[src/rtl/phys_free_list.sv]
// Circular free list of physical register tags with a committed-head checkpoint for single-cycle flush rollback.
// Define FREE_LIST_DUP_CHECK_EN to add a free bitmap that rejects duplicate releases.
module phys_free_list #(
  parameter int NUM_ARCH_REGS = 32,
  parameter int NUM_PHYS_REGS = 64,
  localparam int PW = $clog2(NUM_PHYS_REGS)
) (
  input  logic          clk,
  input  logic          rst,
  input  logic          alloc_valid_in,
  output logic          alloc_ready_out,
  output logic [PW-1:0] alloc_preg_out,
  input  logic          commit_valid_in,
  input  logic          release_valid_in,
  input  logic [PW-1:0] release_preg_in,
  input  logic          flush_in,
  output logic [PW:0]   free_count_out,
  output logic          err_out
);

  localparam logic [PW:0] DEPTH     = (PW+1)'(NUM_PHYS_REGS);
  localparam logic [PW:0] INIT_TAIL = (PW+1)'(NUM_PHYS_REGS - NUM_ARCH_REGS);

  logic [PW-1:0] mem [NUM_PHYS_REGS];
  logic [PW:0]   spec_head, commit_head, tail;
  logic [PW:0]   spec_head_nxt, commit_head_nxt, tail_nxt;
  logic          empty, full, dup;
  logic          alloc_ok, commit_ok, release_ok, err_set;

  assign alloc_preg_out  = mem[spec_head[PW-1:0]];
  assign alloc_ready_out = !empty;
  assign free_count_out  = tail - spec_head;

  always_comb begin
    empty      = (spec_head == tail);
    full       = ((tail - commit_head) == DEPTH);
    alloc_ok   = alloc_valid_in && !flush_in && !empty;
    commit_ok  = commit_valid_in && (commit_head != spec_head);
    release_ok = release_valid_in && !full && !dup;
    err_set    = (alloc_valid_in && !flush_in && empty)
               || (commit_valid_in && (commit_head == spec_head))
               || (release_valid_in && (full || dup));
    commit_head_nxt = commit_head + (PW+1)'(commit_ok);
    spec_head_nxt   = flush_in ? commit_head_nxt : spec_head + (PW+1)'(alloc_ok);
    tail_nxt        = tail + (PW+1)'(release_ok);
  end

  always_ff @(posedge clk or posedge rst) begin
    if (rst) begin
      spec_head   <= '0;
      commit_head <= '0;
      tail        <= INIT_TAIL;
      err_out     <= 1'b0;
    end else begin
      spec_head   <= spec_head_nxt;
      commit_head <= commit_head_nxt;
      tail        <= tail_nxt;
      if (err_set) err_out <= 1'b1;
    end
  end

  // Tags above the architectural range start out free, in ascending order.
  always_ff @(posedge clk or posedge rst) begin
    if (rst) begin
      for (int i = 0; i < NUM_PHYS_REGS; i++)
        mem[i] <= (i < NUM_PHYS_REGS - NUM_ARCH_REGS) ? PW'(NUM_ARCH_REGS + i) : '0;
    end else if (release_ok) begin
      mem[tail[PW-1:0]] <= release_preg_in;
    end
  end

`ifdef FREE_LIST_DUP_CHECK_EN
  logic [NUM_PHYS_REGS-1:0] free_map, free_map_nxt;
  logic [PW:0]              rb_cnt;
  logic [PW-1:0]            rb_off;

  assign dup = free_map[release_preg_in];

  // Rolled-back entries sit between the new committed head and the old speculative head.
  always_comb begin
    free_map_nxt = free_map;
    rb_cnt       = spec_head - commit_head_nxt;
    rb_off       = '0;
    if (flush_in) begin
      for (int i = 0; i < NUM_PHYS_REGS; i++) begin
        rb_off = PW'(i) - commit_head_nxt[PW-1:0];
        if ({1'b0, rb_off} < rb_cnt) free_map_nxt[mem[i]] = 1'b1;
      end
    end
    if (alloc_ok)   free_map_nxt[alloc_preg_out]  = 1'b0;
    if (release_ok) free_map_nxt[release_preg_in] = 1'b1;
  end

  always_ff @(posedge clk or posedge rst) begin
    if (rst) begin
      for (int i = 0; i < NUM_PHYS_REGS; i++)
        free_map[i] <= (i >= NUM_ARCH_REGS);
    end else begin
      free_map <= free_map_nxt;
    end
  end
`else
  assign dup = 1'b0;
`endif

endmodule

[config.mk]
export PLATFORM = asap7
export DESIGN_NAME = phys_free_list
export DESIGN_NICKNAME = d
export VERILOG_FILES = /design/src/rtl/phys_free_list.sv
export SDC_FILE = /design/constraint.sdc
export NUM_CORES = 1
export LEC_CHECK = 0
export BUFFER_PORTS_ARGS = -buffer_cell BUFx3_ASAP7_75t_R
export CAP_MARGIN = 30
export CORE_MARGIN = 0.75
export CORE_UTILIZATION = 55
export CORNER = TC
export DETAILED_ROUTE_END_ITERATION = 10
export GPL_ROUTABILITY_DRIVEN = 1
export PLACE_DENSITY = 0.73
export SLEW_MARGIN = 20
export SYNTH_ARGS = -nofsm -noshare
export SYNTH_HDL_FRONTEND = slang
export SYNTH_SLANG_ARGS = --single-unit
export TNS_END_PERCENT = 20
[constraint.sdc]
# times in ps, capacitances in fF
create_clock -name clk -period 3340 [get_ports clk]
set_input_delay 668 -clock clk [delete_from_list [all_inputs] [get_ports clk]]
set_output_delay 668 -clock clk [all_outputs]
set_load 5 [all_outputs]
# Yosys cells after proc, flatten, opt, wreduce, memory -nomap -nowiden
# Index checks and enable logic that the tools add are counted.
# op_classes
n_lt_le_gt_ge	3
muxes	7
bitwise_logic	2
shift	0
div_mod_pow	0
eq_ne	4
n_reduce_logical	13
add_sub_neg	5
n_mul	0
# op_table
cell	n
384-bit bitwise mux	1
6-bit binary-select mux with 6-bit select	1
6-bit demux with 6-bit select	1
7-bit by 1-bit adder with 7-bit output	3
6-bit two-way mux	3
7-bit == test	2
7-bit >= comparator, second input constant	2
6-bit NOT with 7-bit output	2
7-bit subtractor	2
1-bit logical AND	8
7-bit == test, second input constant	1
7-bit by 1-bit less-than comparator with 1-bit output, second input constant	1
7-bit two-way mux	1
7-bit inequality test	1
1-bit logical NOT	3
1-bit logical OR	2
# word_totals
elab_cells	102
ramBits	0
latch_bits	0
register_bits	406
output_inout_bits	15
mem_count	0
romBits	0

# Logic depth before layout (Yosys ltp)
# Gate-level depths: netlist of run 1.
# logic_depth
ltp_word	6
ltp_mapped	14

# Least setup slack after synthesis of run 1
# Ideal clock, no wire load.
# synth_path
path_kind	register to output
startpoint	register spec_head[0]
endpoint	output port free_count_out[6]
n_path_buf	4
path_stages_with_launch	15
slack_ps	2251.0
arrival_time_ps	421.0
cell_sequence	DFFASRHQNx1 > BUFx6f > INVx3 > BUFx3 > BUFx2 > BUFx3 > AND2x2 > FAx1 > INVx1 > FAx1 > INVx1 > FAx1 > MAJx2 > MAJx2 > XOR2x2
# synth_between
elab_chain_cells	1
# synth_lines
item	line_no	rtl
from (decl)	25	logic [PW:0] spec_head, commit_head, tail;
from (signal assigned)	55	spec_head <= spec_head_nxt;
7-bit subtractor	32	assign free_count_out = tail - spec_head;
to (decl)	17	output logic [PW:0] free_count_out,
# No other way between the ends.

# Final worst setup path of run 1
# layout_path
startpoint	register spec_head[0]
endpoint	output port alloc_preg_out[1]
# layout_between
elab_chain_cells	4
# layout_lines
item	line_no	rtl
6-bit NOT with 7-bit output (implied by the code)	30	assign alloc_preg_out = mem[spec_head[PW-1:0]];
6-bit binary-select mux with 6-bit select	30	
6-bit two-way mux (implied by the code) (2 in series)	30	
to (decl)	12	output logic [PW-1:0] alloc_preg_out,
# No other way between the ends. The select of a mux whose other input is x is not followed.

==> qor.csv, run 1 <==
metric;value;unit
Async SR Flop Fraction;1.00;
Tightest Pin Transition;248;ps
Std-Cell Rows;89;
fin. max-slew vios;0;
routed len/inst;2.72;um
PD cells;2140;nW/um2
diodes inserted;0;
clock root buffer;BUFx8;
Clock Path Buffers;3;
Reg clk slew, reported paths;17;ps
DRT iter0 DRCs;626;
PortBufs;26;
final hold vios;0;
CTS Sinks;406;
CTS H-tree lvls;1;
Remaining Overflow, GRT;0;
pin count of the biggest net entering global routing;143;
Worst Path Max Fanout;66;
Pleak;0.246;uW
Die ar.;663;um2
critical path's slowest cell;BUFx3;
Worst R2R End;mem[77];
Initial DRT Pass Iterations;4;
crit path kind;reg2out;
Rel. slew slack;0.225;
Layout Utilization;0.592;
FF+latch count, synth;406;
crit path launch;spec_head[0];
Num CTS Buffers;23;
Crit path depth;9;
P&R area growth vs syn;6.43;%
syn avg cell area;0.146;um2
count leader, synth;NAND2x1;
post-CTS sizing;0;
Yosys top cell area share;0.476;
Critical Path End;alloc_preg_out[1];
R2R depth;5;
most frequent cells after synthesis;562 x NAND2x1, 406 x DFFASRHQNx1, 391 x OA21x2, 151 x INVx1, 140 x OA211x2;
maximum VDD drop;927;uV
minimum clock period;1357;ps
fmax;0.737;GHz
status;completed;
Tot GR Track Use;0.131;
CTS tree;done;
Vias;22000;
Pint;456;uW
chip width;25.7;um
post-CTS setup buffers;0;
setup violators final;0;
max_cap viols;0;
clock share of power;0.138;
number of global-route vias before repair;19000;
Mapped Cells;2207;
ANT nets after route;0;
CP delay by family, top;buffers and inverters;
crit path buf inv count;5;
Worst R2R Start;tail[3];
Core Region;581;um2
Critical Path RT;2672;ps
DRC viols;0;
register area share after synthesis;0.476;
Switching Fraction;0.378;
sequential group share of total power;0.375;
post-route clock period utilization;0.406;
Total Nets Final;2502;
combinational group share of total power;0.487;
worst skew pair latency;98;ps
hpwl dp;4.49;mm
share of layout cells above drive strength 1;0.297;
crit path cell chain;BUFx10 > BUFx24 > BUFx24 > BUFx3 > OA211x2 > OR5x1 > AO33x2 > AO21x1 > BUFx3;
switching power;278;uW
reg-to-reg slack, setup;2872;ps
clk_skew;13.0;ps
Crit. End Element;output pin;
Hold Path Class;reg2reg;
Netlist Area Pre-Place;323;um2
routability congestion estimate;0.583;
vertical die dimension;25.7;um
count of cell types in the netlist;37;
CP Data Arrival Time;689;ps
first-pass GRT wire length;11.1;mm
I/O Pins;27;
Main synth FF type;DFFASRHQNx1;
vias per cell;8.21;
total wire length;7.29;mm
Synth warnings;1;
Synth area leaders;DFFASRHQNx1 48%, NAND2x1 15%, OA21x2 12%, OA211x2 5.1%, AO21x1 3.5%;
Critical Path Max Stage Delay;92;ps
Setup TNS Final;0;ps
Setup crit start kind;register;
Initial Utilization;0.556;
CTS Hold Bufs;0;
leading area contributor after synthesis;DFFASRHQNx1;
unrepaired setup endpoints after global routing;no;
## how the worst min path moves through the flow
stage / start / end / slack (ps) / cells after the start
2_1_floorplan: mem[0] / mem[0] / 69 / 2
3_3_place_gp: mem[0] / mem[0] / 71 / 2
3_5_place_dp: mem[4] / mem[4] / 71 / 2
4_1_cts: mem[4] / mem[4] / 71 / 2
5_1_grt: mem[4] / mem[4] / 72 / 2
6_report: mem[5] / mem[5] / 71 / 2
## power groups by stage
stage	logic, uW	clock network (uW)	registers, uW
floorplan	318	0	272
finish	358	101	275
detailed placement	348	0	278
CTS	350	102	275
global placement	346	0	279
global route	371	106	279
## per-stage QoR
stage	power (uW)	area (um2)	cells	worst slack, ps	hold WS [ps]
global placement	624	333	2633	2203	70.8
floorplan	590	341	2612	940	68.7
global route	755	344	2680	1985	71.9
finish	734	344	2680	1983	70.7
detailed placement	627	333	2633	2207	70.6
CTS	727	341	2674	2101	70.6
## flip-flops by register name, indices dropped and copies added (netlist names)
register and count:
mem 384, commit_head 7, spec_head 7, tail 7, err_out 1
## cell families (layout without fill, tap and decap cells)
group / Yosys count / after routing / share of synthesized area
AO/OA/AOI/OAI: 711 / 711 / 0.231
XOR/XNOR: 37 / 37 / 0.0184
adder cells (fa/ha/maj): 6 / 6 / 0.00334
buffers and inverters: 350 / 240 / 0.0741
flip-flops: 406 / 406 / 0.476
other: 1 / 406 / 0.000135
AND/OR/NAND/NOR: 696 / 696 / 0.197
## tightest hold or removal path, cell delays in order, from the launching register on
cell and delay (ps):
DFFASRHQNx1 59, NAND2x1 11, OA21x2 16
## layer usage
| layer | share of wire | routed length (um) | track usage |
|---|---|---|---|
| M3 | 0.50 | 3630 | 0.265 |
| M6 | 0.00069 | 5 | 0.000851 |
| M5 | 0.016 | 119 | 0.0182 |
| M4 | 0.14 | 987 | 0.0205 |
| M7 | 0.0025 | 18 | 0.00277 |
| M2 | 0.35 | 2530 | 0.335 |
## area by class of cell
class                      instances  area (um2)
clock buffer                      32        7.90
clock inverter                     9       0.744
fill                            2931         237
inverter                         154        6.91
multi-input combinational       1450         145
sequential                       406         154
tap                              178        5.19
tie                              406        17.8
timing repair buffer              45        6.27
## cell usage in the layout, fill, tap and decap left out, types with 21 or more instances in the layout
cell | netlist | final
NAND2x1 | 562 | 562
INVx1 | 151 | 150
BUFx16f | 0 | 21
OA211x2 | 140 | 140
AO33x2 | 38 | 38
OA21x2 | 391 | 391
AO21x1 | 131 | 131
DFFASRHQNx1 | 406 | 406
TIEHIx1 | 1 | 406
NAND2x2 | 24 | 24
BUFx3 | 37 | 34
OR5x1 | 25 | 25
OR4x1 | 23 | 23
Note: power is estimated with default switching activity, not from simulation.
==> inputs of run 2 (changes only) <==
==> constraint.sdc (replaced) <==
# times in ps, capacitances in fF
create_clock -name clk -period 1380 [get_ports clk]
set_input_delay 276 -clock clk [delete_from_list [all_inputs] [get_ports clk]]
set_output_delay 276 -clock clk [all_outputs]
set_load 5 [all_outputs]
==> qor.csv, run 2 (same netlist as run 1, synthesis figures left out) <==
metric;value;unit;change
crit path buf inv count;4;;-1
max_cap viols;0;;unchanged
post-route clock period utilization;0.655;;
Initial Utilization;0.556;;unchanged
first-pass GRT wire length;11.1;mm;-0.11%
M4 WL post-DR;987;um;unchanged
CP Data Arrival Time;628;ps;-61 ps
max reg flops;384;;unchanged
maximum VDD drop;2460;uV;+160%
unrepaired setup endpoints after global routing;no;;
most common cell after layout, fill and taps aside;NAND2x1;;
DRC viols;0;;unchanged
Setup crit start kind;register;;
DRT iter0 DRCs;715;;+14%
chip width;25.7;um;unchanged
final hold vios;0;;unchanged
number of global-route vias before repair;19100;;+0.66%
post-CTS setup buffers;0;;unchanged
most frequent cells in the layout;562 x NAND2x1, 406 x DFFASRHQNx1, 406 x TIEHIx1, 391 x OA21x2, 150 x INVx1;;
Clock Path Buffers;3;;unchanged
routed len/inst;2.74;um;+0.71%
vias per cell;8.27;;+0.82%
PD cells;5180;nW/um2;+140%
Pleak;0.245;uW;-0.16%
P&R area growth vs syn;6.29;%;
total wire length;7.32;mm;+0.41%
critical path's slowest cell;BUFx3;;
CTS tree;done;;
crit-path most repeated cell;BUFx3;;
Setup TNS Final;0;ps;unchanged
CP delay by family, top;buffers and inverters;;
setup violators final;0;;unchanged
hpwl dp;4.40;mm;-2.1%
ANT nets after route;0;;unchanged
CTS Sinks;406;;unchanged
clk_skew;12.1;ps;-0.843 ps
share of layout cells above drive strength 1;0.295;;-0.00226
minimum clock period;904;ps;
Tot GR Track Use;0.130;;-0.000422
post-route cell area;344;um2;-0.13%
crit path kind;reg2out;;
Core Region;581;um2;unchanged
Crit. End Element;output pin;;
Worst Path Max Fanout;72;;+9.1%
Std-Cell Rows;89;;unchanged
Remaining Overflow, GRT;0;;unchanged
Critical Path RT;1104;ps;-1568 ps
CTS Hold Bufs;0;;unchanged
diodes inserted;0;;unchanged
placed instance area;333;um2;about the same
Reg with most FFs;mem;;
Tightest Pin Transition;236;ps;-11.8 ps
clock root buffer;BUFx8;;
post-CTS sizing;0;;unchanged
Hold Path Class;reg2reg;;
PortBufs;26;;unchanged
pin count of the biggest net entering global routing;154;;+7.7%
fmax;1.11;GHz;
Num CTS Buffers;23;;unchanged
routability congestion estimate;0.573;;-1.6%
Critical Path Max Stage Delay;90;ps;-3 ps
fin. max-slew vios;0;;unchanged
vertical die dimension;25.7;um;unchanged
Initial DRT Pass Iterations;4;;unchanged
Reg clk slew, reported paths;21;ps;+4 ps
Rel. slew slack;0.262;;+0.0369
Die ar.;663;um2;unchanged
worst skew pair latency;97;ps;about the same
Total Nets Final;2499;;-0.12%
DR WL M3;3.71;mm;+2.2%
Vias;22100;;+0.52%
I/O Pins;27;;unchanged
crit path cell chain;BUFx10 > BUFx24 > BUFx3 > NAND2x1 > OA211x2 > OR5x1 > AO33x2 > AO21x1 > BUFx3;;
CTS H-tree lvls;1;;unchanged
M2 WL;2.53;mm;+0.20%
status;completed;;
==> run 2: changes by cell type in the layout (fill, tap and decap cells not counted), moves of 2 or more <==
cell    delta
INVx3      -2
INVx4      -3
BUFx2      -3
BUFx10     +4
BUFx6f     -3
==> run 2: metal layers <==
layer | GRT usage | part of all wire | vias up
M4 | 0.0239 | 0.13 | 96
M3 | 0.272 | 0.51 | 1738
M2 | 0.328 | 0.35 | 12700
M6 | 0 | 0 | 2
M7 | 0 | 0.00068 | -
M5 | 0.0132 | 0.011 | 4
M1 | - | - | 7550
==> run 2: where the power goes <==
group | total (uW) | internal (uW) | switching [uW]
sequential | 669 | 552 | 117
combinational | 863 | 428 | 435
clock | 246 | 126 | 120
total | 1780 | 1110 | 672
==> run 2: cell type report <==
cell class / instances / area, um2
multi-input combinational: 1450 / 145
timing repair buffer: 42 / 5.83
inverter: 154 / 6.97
tie: 406 / 17.8
fill: 2999 / 238
clock buffer: 32 / 8.27
clock inverter: 4 / 0.306
sequential: 406 / 154
tap: 178 / 5.19
==> run 2: per-stage QoR <==
| stage | hold slack, ps | power [uW] | utilization | worst slack, ps | instances |
|---|---|---|---|---|---|
| 2_1_floorplan | 68.7 | 1420 | - | 235 | 2612 |
| 3_3_place_gp | 71.2 | 1510 | 0.572 | 603 | 2631 |
| 3_5_place_dp | 70.8 | 1520 | 0.572 | 619 | 2631 |
| 4_1_cts | 71.0 | 1760 | 0.587 | 516 | 2667 |
| 5_1_grt | 71.8 | 1830 | 0.591 | 451 | 2672 |
| 6_report | 70.8 | 1780 | 0.591 | 476 | 2672 |
==> run 2: path summary, 6_finish.rpt <==
| kind | depth (start not counted) | slack [ps] | end | from |
|---|---|---|---|---|
| hold reg to reg | 2 | 71 | mem[231] | mem[231] |
| setup reg to reg | 5 | 896 | mem[92] | tail[0] |
| max in group asynchronous | 6 | 769 | mem[194] | rst |
| min in group asynchronous | 2 | 198 | mem[108] | rst |
| setup / recovery | 9 | 476 | alloc_preg_out[5] | spec_head[0] |
| hold / removal | 2 | 71 | mem[231] | mem[231] |
==> run 2: tightest hold or removal path, delay by kind of cell, from the launching register on <==
kind / cells / cell delay, ps
flops: 1 / 60
compound gates: 1 / 16
simple gates: 1 / 11
==> inputs of run 3 (changes only) <==
--- a/config.mk
+++ b/config.mk
@@ -5,6 +5,7 @@
 export SDC_FILE = /design/constraint.sdc
 export NUM_CORES = 1
 export LEC_CHECK = 0
+export ABC_AREA = 1
 export BUFFER_PORTS_ARGS = -buffer_cell BUFx3_ASAP7_75t_R
 export CAP_MARGIN = 30
 export CORE_MARGIN = 0.75
==> constraint.sdc (replaced) <==
# times in ps, capacitances in fF
create_clock -name clk -period 850 [get_ports clk]
set_input_delay 170 -clock clk [delete_from_list [all_inputs] [get_ports clk]]
set_output_delay 170 -clock clk [all_outputs]
set_load 5 [all_outputs]
==> qor.csv, run 3 <==
metric;value;unit;change
status;completed;;
post-synthesis simple-gate area fraction;0.177;;-0.0206
xor/xnor cell area share of the yosys netlist;0.0186;;+0.000218
post-route cell area;356;um2;+3.8%
routability congestion estimate;0.573;;about the same
grt peak-use layer;M2;;
Vias;21800;;-1.2%
Clock Path Buffers;3;;unchanged
fin. max-slew vios;0;;unchanged
number of global-route vias before repair;19300;;+0.79%
Pwr Total;2990;uW;+68%
Num CTS Buffers;23;;unchanged
CTS H-tree lvls;1;;unchanged
routing usage on M3;0.260;;-0.0120
max_cap viols;0;;unchanged
Yosys top cell area share;0.457;;-0.0191
fillers;3032;;+1.1%
post-CTS setup buffers;0;;unchanged
FF+latch count, synth;406;;unchanged
Setup crit start kind;register;;
diodes inserted;0;;unchanged
DRT iter0 DRCs;599;;-16%
Main synth FF type;DFFASRHQNx1;;
CTS Sinks;406;;unchanged
maximum VDD drop;3960;uV;+61%
Async SR Flop Fraction;1.00;;unchanged
clk_skew;11.4;ps;-0.757 ps
chip width;26.2;um;+1.9%
Initial Utilization;0.554;;-0.00192
main combinational cell family by area after synthesis;compound AO/OA/AOI/OAI gates;;
setup violators final;0;;unchanged
I/O Pins;27;;unchanged
most frequent cells after synthesis;444 x AO21x1, 424 x NAND2x1, 406 x DFFASRHQNx1, 395 x OAI21x1, 136 x BUFx2;;
routed len/inst;2.65;um;-3.4%
clock root buffer;BUFx8;;
count leader, synth;AO21x1;;
max reg flops;384;;unchanged
most frequent cells in the layout;444 x AO21x1, 424 x NAND2x1, 406 x DFFASRHQNx1, 406 x TIEHIx1, 395 x OAI21x1;;
Remaining Overflow, GRT;0;;unchanged
Core Region;608;um2;+4.5%
Die ar.;689;um2;+3.9%
adder-cell area share of the yosys netlist;0.00243;;-0.000913
register area share after synthesis;0.457;;-0.0191
switching power;1160;uW;+73%
PortBufs;26;;unchanged
pin count of the biggest net entering global routing;201;;+31%
Total Nets Final;2522;;+0.92%
leading area contributor after synthesis;DFFASRHQNx1;;
vertical die dimension;26.2;um;+1.9%
clock share of power;0.137;;about the same
post-route clock period utilization;0.865;;
CTS tree;done;;
global routing usage on M4;0.0189;;-0.00500
Setup WS pre-CTS;244;ps;-375 ps
fmax;1.36;GHz;
PD cells;8400;nW/um2;+62%
Reg with most FFs;mem;;
most common cell after layout, fill and taps aside;AO21x1;;
Switching Fraction;0.388;;+0.0106
first-pass GRT wire length;11.0;mm;-0.69%
Std-Cell Rows;91;;+2.2%
Mapped Cells;2230;;+1.0%
M2 usage in global routing;0.312;;-0.0160
sequential group share of total power;0.394;;+0.018
DRC viols;0;;unchanged
Compound-Gate Fraction of Synth Area;0.282;;+0.0517
unrepaired setup endpoints after global routing;no;;
Synth area leaders;DFFASRHQNx1 46%, OAI21x1 14%, AO21x1 12%, NAND2x1 11%, BUFx2 2.9%;;
placed instance area;345;um2;+3.7%
Rel. slew slack;0.191;;-0.0704
Hold Path Class;reg2reg;;
Tot GR Track Use;0.124;;-0.00661
Netlist Area Pre-Place;337;um2;+4.2%
ANT nets after route;0;;unchanged
syn avg cell area;0.151;um2;+3.1%
crit path kind;reg2out;;
share of layout cells above drive strength 1;0.111;;-0.184
count of cell types in the netlist;34;;-8.1%
post-CTS sizing;0;;unchanged
Tightest Pin Transition;259;ps;+22.5 ps
combinational group share of total power;0.469;;-0.016
P&R area growth vs syn;5.87;%;
vias per cell;8.09;;-2.2%
worst skew pair latency;96;ps;about the same
Setup TNS Final;0;ps;unchanged
hpwl dp;4.51;mm;+2.7%
dpl cells;2658;;+1.0%
CTS Hold Bufs;0;;unchanged
CP Data Arrival Time;566;ps;-62 ps
Initial DRT Pass Iterations;4;;unchanged
Pleak;0.241;uW;-1.5%
Reg clk slew, reported paths;19;ps;-2 ps
total wire length;7.14;mm;-2.4%
Critical Path RT;680;ps;-424 ps
final hold vios;0;;unchanged
Worst Path Max Fanout;92;;+28%
Crit. End Element;output pin;;
minimum clock period;736;ps;
Finished Layout Cells;2700;;+1.0%
Synth warnings;1;;unchanged
Pint;1830;uW;+66%
Final WS setup;114;ps;-362 ps
==> run 3: cell types whose count changed in the layout (fill, tap and decap cells not counted), moves of 18 or more <==
cell and delta:
AO33x2 -38, AO21x1 +313, OR4x1 -23, OR5x1 -24, OAI21x1 +391, NOR2x2 +49, AO31x2 +18, OA21x2 -382
OA211x2 -139, NAND2x1 -138, INVx1 -115, AND2x2 +42, NOR2x1 +21
==> run 3: area by class of cell <==
| class | instances | area [um2] | area share |
|---|---|---|---|
| timing repair buffer | 52 | 6.71 | 0.0188 |
| sequential | 406 | 154 | 0.432 |
| inverter | 42 | 2.14 | 0.00601 |
| tie | 406 | 17.8 | 0.0498 |
| multi-input combinational | 1575 | 162 | 0.453 |
| tap | 182 | 5.31 | 0.0149 |
| clock inverter | 2 | 0.160 | 0.000450 |
| clock buffer | 35 | 8.85 | 0.0248 |
==> run 3: final timing paths <==
path / to / depth (start not counted) / slack (ps) / from
max in group asynchronous: mem[1] / 6 / 488 / rst
setup reg to reg: mem[104] / 9 / 264 / tail[0]
setup / recovery: alloc_preg_out[1] / 10 / 114 / spec_head[0]
min in group asynchronous: mem[255] / 2 / 94 / rst
hold / removal: mem[376] / 1 / 55 / mem[376]
hold reg to reg: mem[376] / 1 / 55 / mem[376]
==> run 3: cell families after synthesis <==
kind of cell | Yosys count
AOI/OAI and AO/OA | 904
and+or+nand+nor | 628
DFF | 406
buffers and inverters | 248
xor gates and xnor gates | 39
adders and majority gates | 4
other | 1
==> run 3: power groups by stage <==
stage / clock network [uW] / logic, uW / registers [uW]
6_report: 411 / 1400 / 1180
5_1_grt: 430 / 1460 / 1190
4_1_cts: 414 / 1390 / 1180
3_5_place_dp: 0 / 1390 / 1190
3_3_place_gp: 0 / 1370 / 1190
2_1_floorplan: 0 / 1230 / 1160
==> run 3: routing by layer <==
| layer | up-vias | wire length (um) |
|---|---|---|
| M6 | 0 | 0 |
| M1 | 7598 | - |
| M7 | - | 0 |
| M3 | 1493 | 3690 |
| M2 | 12700 | 2460 |
| M5 | 0 | 105 |
| M4 | 76 | 890 |
==> run 3: worst max-delay path, cell delays in order (launching register included) <==
cell and delay, ps:
DFFASRHQNx1 74, INVx4 47, BUFx6f 75, AO21x1 37
AO21x1 25, AO31x2 19, AO21x1 28, AOI21x1 16
OAI21x1 18, NAND2x1 29, BUFx3 29
==> run 3: metrics by stage <==
| step | util | hold WS [ps] |
|---|---|---|
| floorplan | - | 53.6 |
| global placement | 0.568 | 55.5 |
| global route | 0.587 | 56.0 |
| CTS | 0.583 | 55.6 |
| detailed placement | 0.568 | 55.4 |
| finish | 0.587 | 54.8 |
